`src/rtl/bus_arbiter_pkg.sv`:
```
`default_nettype none
// ============================================================================
// Module      : bus_arbiter_pkg
// Description : Shared definitions for the two-master memory bus arbiter:
//               FSM state encoding, default bus widths shared with the
//               MemoryUnit and CPU, and the timeout response fill value.
// Revision    : 1.0 - initial release
// ============================================================================
package bus_arbiter_pkg;

    // Default bus geometry, shared with MemoryUnit and CPU
    localparam int unsigned BUS_ADDR_W = 27;
    localparam int unsigned BUS_DATA_W = 32;

    // Arbiter FSM encoding
    localparam logic [1:0] ARB_IDLE    = 2'd0;
    localparam logic [1:0] ARB_BUSY    = 2'd1;
    localparam logic [1:0] ARB_RELEASE = 2'd2;

    // A timed-out transaction returns a word with every bit set to this value
    localparam logic TIMEOUT_FILL_BIT = 1'b1;

endpackage
`default_nettype wire

```
`src/rtl/bus_arbiter_rr.sv`:
```
`default_nettype none
// ============================================================================
// Module      : bus_arbiter_rr
// Description : Pure combinational two-way round-robin pick. A lone request
//               wins outright; on a tie the master that was not granted last
//               wins.
// Revision    : 1.0 - initial release
// ============================================================================
module bus_arbiter_rr
    import bus_arbiter_pkg::*;
(
    input  logic [1:0] req,
    input  logic       last,
    output logic       winner,
    output logic       valid
);

    // Select the winning master index from the live request lines
    always_comb begin
        valid  = |req;
        winner = 1'b0;
        case (req)
            2'b01:   winner = 1'b0;
            2'b10:   winner = 1'b1;
            2'b11:   winner = ~last;
            default: winner = 1'b0;
        endcase
    end

endmodule
`default_nettype wire

```
`src/rtl/bus_arbiter.sv`:
```
`default_nettype none
// ============================================================================
// Module      : bus_arbiter
// Description : Two-master arbiter sharing the single MemoryUnit bus port
//               between the CPU (master 0) and a second master (master 1).
//               Transactions are serialised with round-robin fairness, the
//               winning request is latched onto the bus, and the response is
//               routed back to the granted master only.
//               Optional feature macro: BUS_ARBITER_TIMEOUT_EN
//               (forced completion after TIMEOUT_CYCLES in BUSY, adds the
//               sticky timeout_err output).
// Revision    : 1.0 - initial release
// ============================================================================
module bus_arbiter
    import bus_arbiter_pkg::*;
#(
    parameter int unsigned ADDR_W         = BUS_ADDR_W,
    parameter int unsigned DATA_W         = BUS_DATA_W,
    parameter int unsigned TIMEOUT_CYCLES = 1024
) (
    input  logic              clk,
    input  logic              nreset,

    input  logic [ADDR_W-1:0] m0_addr,
    input  logic [DATA_W-1:0] m0_data,
    input  logic              m0_we,
    input  logic              m0_start,
    output logic [DATA_W-1:0] m0_q,
    output logic              m0_done,

    input  logic [ADDR_W-1:0] m1_addr,
    input  logic [DATA_W-1:0] m1_data,
    input  logic              m1_we,
    input  logic              m1_start,
    output logic [DATA_W-1:0] m1_q,
    output logic              m1_done,

    output logic [ADDR_W-1:0] bus_addr,
    output logic [DATA_W-1:0] bus_data,
    output logic              bus_we,
    output logic              bus_start,
    input  logic [DATA_W-1:0] bus_q,
    input  logic              bus_done,

    output logic              grant,
`ifdef BUS_ARBITER_TIMEOUT_EN
    output logic              timeout_err,
`endif
    output logic              busy
);

    logic [1:0]        state_q,     state_d;
    logic              last_q,      last_d;
    logic              grant_q,     grant_d;
    logic [ADDR_W-1:0] bus_addr_q,  bus_addr_d;
    logic [DATA_W-1:0] bus_data_q,  bus_data_d;
    logic              bus_we_q,    bus_we_d;
    logic              bus_start_q, bus_start_d;
    logic [DATA_W-1:0] m0_rdata_q,  m0_rdata_d;
    logic [DATA_W-1:0] m1_rdata_q,  m1_rdata_d;
    logic              m0_done_q,   m0_done_d;
    logic              m1_done_q,   m1_done_d;

    logic              rr_winner;
    logic              rr_valid;
    logic              complete;
    logic [DATA_W-1:0] complete_data;

    bus_arbiter_rr u_rr (
        .req    ({m1_start, m0_start}),
        .last   (last_q),
        .winner (rr_winner),
        .valid  (rr_valid)
    );

`ifdef BUS_ARBITER_TIMEOUT_EN
    localparam int unsigned      TMO_W    = (TIMEOUT_CYCLES > 2) ? $clog2(TIMEOUT_CYCLES) : 1;
    localparam logic [TMO_W-1:0] TMO_LAST = TMO_W'(TIMEOUT_CYCLES - 1);

    logic [TMO_W-1:0] tmo_cnt_q, tmo_cnt_d;
    logic             timeout_err_q, timeout_err_d;
    logic             tmo_hit;

    assign tmo_hit = (state_q == ARB_BUSY) && !bus_done && (tmo_cnt_q == TMO_LAST);

    // Count BUSY cycles from zero on each grant; latch a sticky error on expiry
    always_comb begin
        tmo_cnt_d     = '0;
        timeout_err_d = timeout_err_q;
        if (state_q == ARB_BUSY) begin
            tmo_cnt_d = tmo_cnt_q + TMO_W'(1);
        end
        if (tmo_hit) begin
            timeout_err_d = 1'b1;
        end
    end

    // Timeout counter and sticky error flag
    always_ff @(posedge clk or negedge nreset) begin
        if (!nreset) begin
            tmo_cnt_q     <= '0;
            timeout_err_q <= 1'b0;
        end else begin
            tmo_cnt_q     <= tmo_cnt_d;
            timeout_err_q <= timeout_err_d;
        end
    end

    assign timeout_err = timeout_err_q;
`else
    // The limit is accepted for interface compatibility but has no effect here
    if (TIMEOUT_CYCLES == 0) begin : g_timeout_unused
    end
`endif

    // Decide whether the in-flight transaction finishes this cycle and with what data
    always_comb begin
        complete      = 1'b0;
        complete_data = bus_q;
        if (state_q == ARB_BUSY) begin
            if (bus_done) begin
                complete = 1'b1;
            end
`ifdef BUS_ARBITER_TIMEOUT_EN
            else if (tmo_hit) begin
                complete      = 1'b1;
                complete_data = {DATA_W{TIMEOUT_FILL_BIT}};
            end
`endif
        end
    end

    // Arbiter FSM next-state: grant in IDLE, wait in BUSY, one dead cycle in RELEASE
    always_comb begin
        state_d     = state_q;
        last_d      = last_q;
        grant_d     = grant_q;
        bus_addr_d  = bus_addr_q;
        bus_data_d  = bus_data_q;
        bus_we_d    = bus_we_q;
        bus_start_d = bus_start_q;
        m0_rdata_d  = m0_rdata_q;
        m1_rdata_d  = m1_rdata_q;
        m0_done_d   = 1'b0;
        m1_done_d   = 1'b0;

        case (state_q)
            ARB_IDLE: begin
                if (rr_valid) begin
                    state_d     = ARB_BUSY;
                    grant_d     = rr_winner;
                    last_d      = rr_winner;
                    bus_addr_d  = rr_winner ? m1_addr : m0_addr;
                    bus_data_d  = rr_winner ? m1_data : m0_data;
                    bus_we_d    = rr_winner ? m1_we   : m0_we;
                    bus_start_d = 1'b1;
                end
            end
            ARB_BUSY: begin
                // Master lines are deliberately ignored here: the latched copy drives the bus
                if (complete) begin
                    state_d     = ARB_RELEASE;
                    bus_start_d = 1'b0;
                    if (grant_q) begin
                        m1_rdata_d = complete_data;
                        m1_done_d  = 1'b1;
                    end else begin
                        m0_rdata_d = complete_data;
                        m0_done_d  = 1'b1;
                    end
                end
            end
            ARB_RELEASE: begin
                // Guarantees the MemoryUnit sees bus_start low before the next grant
                state_d = ARB_IDLE;
            end
            default: begin
                state_d     = ARB_IDLE;
                bus_start_d = 1'b0;
            end
        endcase
    end

    // State and output registers; last resets to 1 so master 0 wins the first tie
    always_ff @(posedge clk or negedge nreset) begin
        if (!nreset) begin
            state_q     <= ARB_IDLE;
            last_q      <= 1'b1;
            grant_q     <= 1'b0;
            bus_addr_q  <= '0;
            bus_data_q  <= '0;
            bus_we_q    <= 1'b0;
            bus_start_q <= 1'b0;
            m0_rdata_q  <= '0;
            m1_rdata_q  <= '0;
            m0_done_q   <= 1'b0;
            m1_done_q   <= 1'b0;
        end else begin
            state_q     <= state_d;
            last_q      <= last_d;
            grant_q     <= grant_d;
            bus_addr_q  <= bus_addr_d;
            bus_data_q  <= bus_data_d;
            bus_we_q    <= bus_we_d;
            bus_start_q <= bus_start_d;
            m0_rdata_q  <= m0_rdata_d;
            m1_rdata_q  <= m1_rdata_d;
            m0_done_q   <= m0_done_d;
            m1_done_q   <= m1_done_d;
        end
    end

    assign bus_addr  = bus_addr_q;
    assign bus_data  = bus_data_q;
    assign bus_we    = bus_we_q;
    assign bus_start = bus_start_q;
    assign m0_q      = m0_rdata_q;
    assign m1_q      = m1_rdata_q;
    assign m0_done   = m0_done_q;
    assign m1_done   = m1_done_q;
    assign grant     = grant_q;
    assign busy      = (state_q != ARB_IDLE);

endmodule
`default_nettype wire

```
`config.mk`:
```
export PLATFORM = ihp-sg13g2
export DESIGN_NAME = bus_arbiter
export DESIGN_NICKNAME = d
export VERILOG_FILES = /design/src/rtl/bus_arbiter_pkg.sv /design/src/rtl/bus_arbiter_rr.sv /design/src/rtl/bus_arbiter.sv
export SDC_FILE = /design/constraint.sdc
export NUM_CORES = 1
export LEC_CHECK = 0
export BUFFER_PORTS_ARGS = -buffer_cell sg13g2_buf_4
export CAP_MARGIN = 20
export CELL_PAD_IN_SITES_DETAIL_PLACEMENT = 1
export CELL_PAD_IN_SITES_GLOBAL_PLACEMENT = 1
export CORE_MARGIN = 17
export CORE_UTILIZATION = 39
export CTS_CLUSTER_DIAMETER = 150
export DETAILED_ROUTE_END_ITERATION = 8
export GPL_TIMING_DRIVEN = 0
export PLACE_DENSITY_LB_ADDON = 0.1
export SYNTH_ARGS = -nofsm -noshare
export SYNTH_HDL_FRONTEND = slang
export SYNTH_SLANG_ARGS = --single-unit
```
`constraint.sdc`:
```
create_clock -name clk -period 1.3 [get_ports clk]
set_clock_uncertainty 0.1 [all_clocks]
set_input_delay 0.26 -clock clk [delete_from_list [all_inputs] [get_ports clk]]
set_output_delay 0.26 -clock clk [all_outputs]
set_load 0.01 [all_outputs]
```
After elaboration in Yosys (flattened, before gate mapping) --
Index checks and enable logic that the tools add are counted.
Storage, ports and cells: bits of input ports 157, register bits after elaboration 131, word-level logic and storage cells 46
Cells by class: reductions and logical operators 8, eq/ne operators 6, bitwise gates (word level) 3, multiplexer cells 18
Operators by type and width (number):
- $mux 32 | 1
- $mux 27 | 1
- $mux 1 | 11
- $reduce_and 3->1 | 3
- $eq 2x2->1 const B | 3
- $mux 2 | 2
- $ne 2x2->1 const B | 2
- $pmux 2 s2 | 1
- $reduce_and 2->1 | 2
- $not 1->1 | 3
- $pmux 1 s3 | 1
- $eq 2x1->1 const B | 1
- $logic_not 2->1 | 1
- $pmux 1 s2 | 1
- $reduce_bool 2->1 | 1
- $reduce_or 2->1 | 1

Longest topological paths before layout --
Gate-level depths: netlist of the first run.
depth after elaboration 4, gate-level depth with buffers 6, gate-level depth less buffers 4

By module --
Synthesis of the first run repeated with hierarchy kept, for this count alone.
Unflattened totals: cells, all modules 359, area total of the unflattened synthesis 10567.1 um2
Modules (own cells, without submodules):
- bus_arbiter | cells an instance 356, times used 1, area an instance 10543.5 um2
- bus_arbiter_rr | cells an instance 3, times used 1, area an instance 23.6 um2

Worst setup path before layout of the first run --
OpenSTA, ideal clock, no wires.
path kind input to register, start point in bus_done, end point reg m0_rdata_q[10], in the netlist m0_q[10], stages on the path 5, data arrival time 0.808 ns, path buffers 2, setup time 0.122 ns, slack 0.270 ns, path through nand3b_1 nor2_2 buf_8 buf_16 mux2_1
Between the ends: longest elaborated chain between the ends 3
RTL lines:
- from (decl) | line bus_arbiter.sv:43 | input logic bus_done,
- $mux 1 | line bus_arbiter.sv:121 | if (bus_done) begin
- $mux 1 | line bus_arbiter.sv:120 | if (state_q == ARB_BUSY) begin
- $reduce_and 3->1 (no line)
- to (signal assigned) | line bus_arbiter.sv:206 | m0_rdata_q <= m0_rdata_d;
- to (decl) | line bus_arbiter.sv:59 | logic [DATA_W-1:0] m0_rdata_q, m0_rdata_d;
No other way between the ends. A chain may end at the register's enable or synchronous reset.

Worst setup path after layout of the first run --
start point reg state_q[0], end point out busy
Between the ends: longest elaborated chain between the ends 1
RTL lines:
- from (decl) | line bus_arbiter.sv:52 | logic [1:0] state_q, state_d;
- from (signal assigned) | line bus_arbiter.sv:199 | state_q <= state_d;
- $reduce_bool 2->1 | line bus_arbiter.sv:222 | assign busy = (state_q != ARB_IDLE);
- to (decl) | line bus_arbiter.sv:49 | output logic busy
No other way between the ends.

==> metrics, run 1 <==
Synth area leader=dfrbpq_1; Starting Density=39.6%; Worst Tran Pin Value=0.261 ns; Fill cells=1557; DRT iter0 DRCs=490; Setup WS pre-CTS=-0.438 ns; Lkg Pwr=0.633 uW; total power=22100 uW; Core Area=27900 um2; post-route ant nets=0; Final Hold Violating Endpoints=0; CTS tree=done; I/O Pins=286; Worst Hold Path EP=bus_data[21]; Skew-Pair Late Insertion Delay=0.36 ns; placed cell count=885; flops & latches, synth=131; initial antenna violation count=0; row count=44; Crit-path slowest cell=dfrbpq_2; die width=203 um; H-tree depth=5; Clk pin slew, worst setup/hold paths=0.02 ns; failing checks=max-fanout violations, negative setup slack; Reg area=6420 um2; TritonRoute pass-1 iters=4; shortest period the worst path allows=1.33 ns; clk buf depth=3; unrepaired setup endpoints after global routing=yes; outcome=finished, violations left; Total GRT Usage=14.4%; max_cap viols=0; setup ws final=-0.0275 ns; Post-Layout Inst Area=19800 um2; Critical Path RT=0.94 ns; final hold slack=0.00982 ns; Critical Path Start Type=register; Post-Synthesis Cells=520; post-detail-place hpwl=29300 um; DRC=0; synth unique cells=18; r2r worst-path depth=8; DIE HEIGHT=203 um; DP Area=15800 um2; WL final=45600 um; warnings from Yosys=1; Peak VDD IR=11000 uV; Layout Cells excl Fill=1074; fin. max-slew vios=0; endpoints failing setup=2; Final GP Congestion=0.579; Inserted Diodes=0; Tap Count=0; synth-to-layout area growth=78.3%; Critical R2R Launch=state_q[0]; Crit path buffers/inverters=5; proportion of layout cells with a drive suffix above 1=39.9%; Worst R2R End=bus_addr[25]; pin count of the biggest net entering global routing=17; worst path cell trace=nor2_2, buf_8, inv_8, buf_16, buf_16, buf_8; delay-heaviest family, CP=buffers and inverters; CP Max Fanout=4; wire length per cell=42.4 um; CP arrival=0.97 ns; syn nets=677; reg-to-reg slack, setup=-0.01 ns; max_slew headroom=89.6%; FMAX=753 MHz; Power Density=1120 nW/um2; vias per inst=6.65; first-pass GRT wire length=65500 um; die area=41000 um2; vias in the first global route=7441; total grt overflow=0; HP Start=m1_data[21]; CP Capture Type=output port; average cell area after synthesis=21.3 um2; synth top area cells=dfrbpq_1 (58%), nand4_1 (12%), mux2_1 (9.5%); fin crit share=102%; Clock Sinks=131; root buf cell=buf_8; critical path depth in cells=6; hold path cells=3; Multi-input gate area=3740 um2; max-fanout violation count=1; CTS buffer count=49; via count=7143; post-synthesis cell area=11100 um2; CP max stage delay=0.19 ns; port bufs=283; # nets final=1230; WS Path Type=reg2out; Synth top area share=57.9%; register area share after synthesis=57.9%; Hold Crit Class=in2reg
==> Yosys cell counts <==
| cell | n |
|---|---|
| inv_4 | 1 |
| buf_4 | 15 |
| buf_16 | 6 |
| nor2_2 | 3 |
| o21ai_1 | 64 |
| mux2_1 | 58 |
| mux2_2 | 6 |
| inv_1 | 2 |
| buf_2 | 21 |
| dfrbpq_1 | 131 |
| nand2_1 | 5 |
| nand3_1 | 62 |
| buf_8 | 4 |
| nand4_1 | 120 |
| nand3b_1 | 1 |
| nand2b_1 | 3 |
| buf_1 | 17 |
| nor2_1 | 1 |
==> through the flow <==
stage / setup TNS (ns) / util, %
detailed placement: -42.75 / 56.5
global placement: -17.83 / 54.3
finish: -0.0402 / 70.7
floorplan: 0 / -
CTS: -0.0503 / 69.9
global route: -0.207 / 70.7
==> power by group <==
| group | total (uW) | internal, uW | switching, uW |
|---|---|---|---|
| clock network | 5250 | 3650 | 1600 |
| registers | 9050 | 8170 | 871 |
| logic | 7810 | 4270 | 3540 |
| total | 22100 | 16100 | 6010 |
==> kinds of logic after synthesis <==
family,count (synthesis),synth area share [%]
simple gates,195,17.9
flops,131,57.9
buf+inv,66,8.31
compound gates,64,5.24
mux,64,10.6
==> layout by cell type (no fill, tap or decap), drive strengths merged <==
master	synthesis	routed
dlygate4sd3	0	133
dfrbpq	131	131
nand3b	1	1
nand2	5	5
buf	63	481
nand3	62	62
nand2b	3	3
nor2	4	4
nand4	120	120
mux2	64	64
o21ai	64	64
inv	3	6
==> final cells by class <==
cell class | instances | area share [%]
inverter | 3 | 0.147
sequential | 131 | 32.5
clock buffer | 49 | 7.62
timing repair buffer | 502 | 36.0
clock inverter | 3 | 0.0827
multi-input combinational | 323 | 18.9
buffer | 63 | 4.75
==> worst max path at each step <==
stage | from | slack (ns) | endpoint
2_1_floorplan | bus_done | 0.27 | m0_q[10]
3_3_place_gp | nreset | -0.18 | m0_q[24]
3_5_place_dp | nreset | -0.44 | bus_data[3]
4_1_cts | state_q[1] | -0.05 | busy
5_1_grt | state_q[0] | -0.08 | busy
6_report | state_q[0] | -0.03 | busy
==> flip-flops by register name, indices dropped and copies added (netlist names), 2 cells and up <==
register,count
bus_addr,27
bus_data,32
m0_q,32
m1_q,32
state_q,2
==> worst reg2reg max path, stage by stage (launching register included) <==
cell	delay, ns
dfrbpq_2	0.19
nor2_2	0.08
buf_8	0.10
inv_8	0.03
buf_16	0.07
buf_2	0.10
buf_2	0.13
o21ai_1	0.19
nand3_1	0.18
==> what timing repair did <==
| item | 4_1_cts | 5_1_grt |
|---|---|---|
| cloned | 0 | 0 |
| endpoints found under the hold margin | 113 | 6 |
| endpoints found under the setup margin | 103 | 113 |
| setup buffers | 2 | 2 |
| pin swaps | 1 | 16 |
| resized for setup | 23 | 38 |
| hold buffers | 129 | 4 |
==> routing by layer <==
| metal | GRT usage [%] | up-vias | wire [um] |
|---|---|---|---|
| Metal5 | 0 | - | 30 |
| Metal4 | 0.716 | 4 | 1980 |
| Metal3 | 19.6 | 286 | 17600 |
| Metal2 | 39.9 | 3652 | 25900 |
| Metal1 | - | 3201 | - |
Power figures use the tool's default switching activity.
==> run 2, diff against run 1 <==
==> constraint.sdc (replaced) <==
create_clock -name clk -period 1.5 [get_ports clk]
set_clock_uncertainty 0.1 [all_clocks]
set_input_delay 0.3 -clock clk [delete_from_list [all_inputs] [get_ports clk]]
set_output_delay 0.3 -clock clk [all_outputs]
set_load 0.01 [all_outputs]
==> metrics, run 2 (synthesized netlist as in run 1, its figures left out) <==
commonest non-fill, non-tap cells in the layout=buf_4 (299), dfrbpq_1 (129), nand4_1 (120); wire length per cell=39.2 um (-7.7%); setup ws final=0.0720 ns (+0.0994 ns); CP Max Fanout=8 (+4); max_slew headroom=88.7% (-0.87 points); WL final=36900 um (-19%); via count=6015 (-16%); row count=44 (unchanged); DIE HEIGHT=203 um (unchanged); Critical Path Start Type=register; Lkg Pwr=0.750 uW (+19%); post-route ant nets=0 (unchanged); total grt overflow=0 (unchanged); proportion of layout cells with a drive suffix above 1=41.7% (+1.7 points); Multi-input gate area=3740 um2 (unchanged); # nets final=1099 (-11%); Post-Layout Inst Area=17400 um2 (-12%); CP arrival=1.56 ns (+0.59 ns); Tap Count=0 (unchanged); root buf cell=buf_8; endpoints failing setup=0 (-2); CP Capture Type=register; DRT iter0 DRCs=322 (-34%); H-tree depth=5 (unchanged); Metal3 Wirelength=15800 um (-11%); clk buf depth=3 (unchanged); vias per inst=6.38 (-4.1%); Fill cells=1659 (+6.6%); first-pass GRT wire length=54800 um (-16%); Worst Tran Pin Value=0.283 ns (+0.0218 ns); Clock Sinks=131 (unchanged); unrepaired setup endpoints after global routing=no; worst path cell trace=nor2_2, buf_8, buf_8, buf_1, buf_2, buf_1, nand4_1, nand3_1; Total GRT Usage=12.0% (-2.4 points); shortest period the worst path allows=1.43 ns; CP max stage delay=0.19 ns (about the same); wl on Metal2=20200 um (-22%); highest routed layer=Metal4; max_cap viols=0 (unchanged); die width=203 um (unchanged); max-fanout violation count=1 (unchanged); Starting Density=39.6% (unchanged); WS Path Type=reg2reg; Final GP Congestion=0.579 (unchanged); Inserted Diodes=0 (unchanged); FMAX=700 MHz; failing checks=max-fanout violations; fin crit share=95.2%; Skew-Pair Late Insertion Delay=0.36 ns (about the same); Final Hold Violating Endpoints=0 (unchanged); Crit-path slowest cell=dfrbpq_2; die area=41000 um2 (unchanged); pin count of the biggest net entering global routing=17 (unchanged); CTS tree=done; CTS buffer count=49 (unchanged); I/O Pins=286 (unchanged); Clk pin slew, worst setup/hold paths=0.02 ns (about the same); Reg area=6420 um2 (unchanged); initial antenna violation count=0 (unchanged); most common library cell in the layout ignoring fill and taps=buf_4; TritonRoute pass-1 iters=4 (unchanged); post-detail-place hpwl=29300 um (unchanged); Critical Path RT=1.63 ns (+0.69 ns); Setup WS pre-CTS=-0.278 ns (+0.160 ns); Peak VDD IR=14000 uV (+27%); DRC=0 (unchanged); Power Density=1050 nW/um2 (-6.6%); port bufs=283 (unchanged); Hold Crit Class=in2reg; fin. max-slew vios=0 (unchanged); Metal4 wire length=956 um (-52%); Core Area=27900 um2 (unchanged); vias in the first global route=6670 (-10%); DP Area=15800 um2 (unchanged); synth-to-layout area growth=57.0%; outcome=finished, violations left
==> run 2: final timing paths <==
check / start / end / slack, ns / cells after the start
worst max register to register: state_q[0] / bus_data[12] / 0.07 / 8
worst min-delay path: m1_addr[3] / bus_addr[3] / 0.03 / 3
worst max-delay path: state_q[0] / bus_data[12] / 0.07 / 8
max in group asynchronous: nreset / bus_data[3] / 0.13 / 6
min in group asynchronous: nreset / bus_data[26] / 0.41 / 3
worst min register to register: bus_start / bus_start / 0.22 / 2
==> run 2: per-stage QoR <==
| step | hold slack, ns | TNS [ns] | std cells | total power, uW | util [%] |
|---|---|---|---|---|---|
| 2_1_floorplan | 0.181 | 0 | 520 | 10200 | - |
| 3_3_place_gp | 0.182 | -0.462 | 803 | 13200 | 54.3 |
| 3_5_place_dp | 0.212 | -16.72 | 885 | 13600 | 56.5 |
| 4_1_cts | 0.00415 | 0 | 938 | 18200 | 62.0 |
| 5_1_grt | 0.00140 | 0 | 943 | 19000 | 62.2 |
| 6_report | 0.0285 | 0 | 943 | 18200 | 62.2 |
==> run 2: power breakdown <==
group	switching [uW]	internal [uW]
clock	1290	3160
combinational	2700	3260
sequential	686	7090
==> run 2: cell type report <==
| type | instances | share of cell area (%) |
|---|---|---|
| Inverter | 3 | 0.125 |
| Timing Repair Buffer | 371 | 27.5 |
| Clock inverter | 3 | 0.0939 |
| Sequential cell | 131 | 36.9 |
| Clock buffer | 49 | 8.65 |
| Multi-Input combinational cell | 323 | 21.5 |
| Buffer | 63 | 5.25 |
==> run 2: routing by layer <==
metal	vias to the layer above	global-route usage (%)
Metal1	2931	-
Metal2	2941	31.4
Metal3	143	18.0
Metal4	0	0.239
Metal5	-	0
==> run 2: timing repair <==
item	CTS	global route
hold buffers	1	1
gates resized for setup	3	4
hold endpoints to repair	1	1
endpoints found under the setup margin	1	19
setup buffers	0	4
==> run 2: worst max-delay path, delay by kind of cell, from the launching register on <==
| family | cells | cell delay (ns) |
|---|---|---|
| flops | 1 | 0.19 |
| buf+inv | 5 | 0.67 |
| simple gates | 3 | 0.33 |
==> run 3, diff against run 2 <==
--- a/config.mk
+++ b/config.mk
@@ -10,7 +10,8 @@
 export CELL_PAD_IN_SITES_DETAIL_PLACEMENT = 1
 export CELL_PAD_IN_SITES_GLOBAL_PLACEMENT = 1
 export CORE_MARGIN = 17
-export CORE_UTILIZATION = 39
+export CORE_UTILIZATION = 40
+export CTS_BUF_LIST = sg13g2_buf_8
 export CTS_CLUSTER_DIAMETER = 150
 export DETAILED_ROUTE_END_ITERATION = 8
 export GPL_TIMING_DRIVEN = 0
==> metrics, run 3 (synthesized netlist as in run 1, its figures left out) <==
WS Path Type=reg2out; FMAX=711 MHz (+1.5%); most used cell, CP=buf_4; Starting Density=41.0% (+1.4 points); Total GRT Usage=12.0% (about the same); endpoints failing setup=0 (unchanged); Flop pwr share=45.0% (+2.3 points); fin crit share=93.8% (-1.4 points); max_cap viols=0 (unchanged); Metal3 Use GR=18.2% (+0.23 points); failing checks=max-fanout violations; Skew-Pair Late Insertion Delay=0.30 ns (-0.06 ns); fin. max-slew vios=0 (unchanged); final setup TNS=0 ns (unchanged); row count=43 (-2.3%); CP Capture Type=output port; I/O Pins=286 (unchanged); port bufs=283 (unchanged); CP max stage delay=0.21 ns (+0.02 ns); CTS tree=done; Final Hold Violating Endpoints=0 (unchanged); delay-heaviest family, CP=buffers and inverters; sw frac=26.4% (+0.65 points); initial antenna violation count=0 (unchanged); Final Core Density=62.8% (+0.61 points); die area=40200 um2 (-2.1%); TritonRoute pass-1 iters=4 (unchanged); Clock Sinks=131 (unchanged); Metal2 usage=30.7% (-0.72 points); CP arrival=1.01 ns (-0.55 ns); Fill cells=1609 (-3.0%); Worst Tran Pin Value=0.273 ns (-0.0100 ns); Critical Path Start Type=register; CP Max Fanout=8 (unchanged); Lkg Pwr=0.705 uW (-6.0%); wire length per cell=39.1 um (-0.19%); Clock power frac=20.7% (-3.8 points); outcome=finished, violations left; pin count of the biggest net entering global routing=17 (unchanged); Final GP Congestion=0.601 (+3.8%); max-fanout violation count=1 (unchanged); CTS buffer count=49 (unchanged); DRC=0 (unchanged); max_slew headroom=89.1% (+0.40 points); Crit-path slowest cell=dfrbpq_1; H-tree depth=5 (unchanged); Core Area=27000 um2 (-3.4%); net switching power figure=4550 uW (-2.8%); synth-to-layout area growth=53.2%; Inserted Diodes=0 (unchanged); Crit path buffers/inverters=5 (unchanged); vias in the first global route=6553 (-1.8%); most used routing layer=Metal2; Clk pin slew, worst setup/hold paths=0.02 ns (about the same); routing usage on Metal4=0.477% (+0.24 points); most common library cell in the layout ignoring fill and taps=buf_4; commonest non-fill, non-tap cells in the layout=buf_4 (299), dfrbpq_1 (131), nand4_1 (120); via count=6104 (+1.5%); DIE HEIGHT=200 um (-1.0%); vias per inst=6.51 (+2.1%); # nets final=1093 (-0.55%); Tap Count=0 (unchanged); post-CTS setup buffers=0 (unchanged); Peak VDD IR=9280 uV (-34%); DRT iter0 DRCs=439 (+36%); DP Area=15800 um2 (unchanged); root buf cell=buf_8; first-pass GRT wire length=53200 um (-3.0%); cts hold-fix bufs=0 (-1); Critical Path RT=1.10 ns (-0.53 ns); WL final=36600 um (-0.82%); total grt overflow=0 (unchanged); Pint=12700 uW (-6.0%); post-route ant nets=0 (unchanged); proportion of layout cells with a drive suffix above 1=41.9% (+0.27 points); worst path cell trace=nor2_2, buf_8, inv_4, buf_4, buf_2, buf_4; shortest period the worst path allows=1.41 ns (-0.0216 ns); clk buf depth=3 (unchanged); Power Density=1020 nW/um2 (-2.8%); logic gate share of total power=34.3% (+1.5 points); unrepaired setup endpoints after global routing=no; post-detail-place hpwl=29200 um (-0.37%); die width=200 um (-1.0%); Post-Layout Inst Area=17000 um2 (-2.4%); Hold Crit Class=in2reg
-- run 3: cell types whose count changed in the layout (fill, tap and decap cells not counted), sizes merged --
cell | previous run | this run
buf | 481 | 477
dlygate4sd3 | 2 | 0
-- run 3: worst register-to-register path: cells and delay by family, from the launching register on --
kind                   cells  stage delay [ns]
buffers and inverters      5             0.60
and+or+nand+nor            3             0.37
DFF                        1             0.20
-- run 3: path summary, 6_finish.rpt --
path / slack (ns) / to / cells after the start / from
max: 0.09 / busy / 6 / state_q[0]
min: 0.08 / state_q[0] / 2 / bus_done
max reg2reg: 0.10 / bus_data[11] / 8 / state_q[0]
min reg2reg: 0.19 / bus_start / 2 / bus_start
max in group asynchronous: 0.24 / bus_data[10] / 5 / nreset
min in group asynchronous: 0.27 / bus_data[27] / 2 / nreset
-- run 3: final cells by class --
type | instances | area, um2 | area share (%)
plain buffers | 63 | 898 | 5.29
clock buffers | 49 | 1160 | 6.81
clock inverters | 3 | 16.3 | 0.0963
inverters | 3 | 21.8 | 0.128
multi-input cells | 323 | 3740 | 22.0
flip-flops and latches | 131 | 6420 | 37.8
repair buffers | 365 | 4720 | 27.8
-- run 3: power groups by stage --
stage               combinational, uW  sequential [uW]  clock (uW)
floorplan                        2270             7910           0
global placement                 5510             7680           0
detailed placement               5870             7770           0
CTS                              5930             7760        3600
global route                     6330             7880        3770
finish                           5920             7750        3570
-- run 3: timing repair --
action,in CTS,in global routing
cloned,0,0
pin swaps,0,0
gates resized for setup,1,5
endpoints found under the setup margin,1,30
-- run 3: layer usage --
layer   part of all wire [%]  wire length [um]  vias up
Metal5                     0                 0        -
Metal4                   3.5              1290        0
Metal3                    43             15800      177
Metal2                    53             19500     2996
Metal1                     -                 -     2931
-- run 3: per-stage QoR --
step	cells	hold slack (ns)	setup slack [ns]	power, uW
floorplan	520	0.181	0.430	10200
global placement	803	0.185	-0.0206	13200
detailed placement	885	0.190	-0.208	13600
CTS	937	0.0586	0.0149	17300
global route	937	0.0547	0.00705	18000
finish	937	0.0785	0.0936	17200
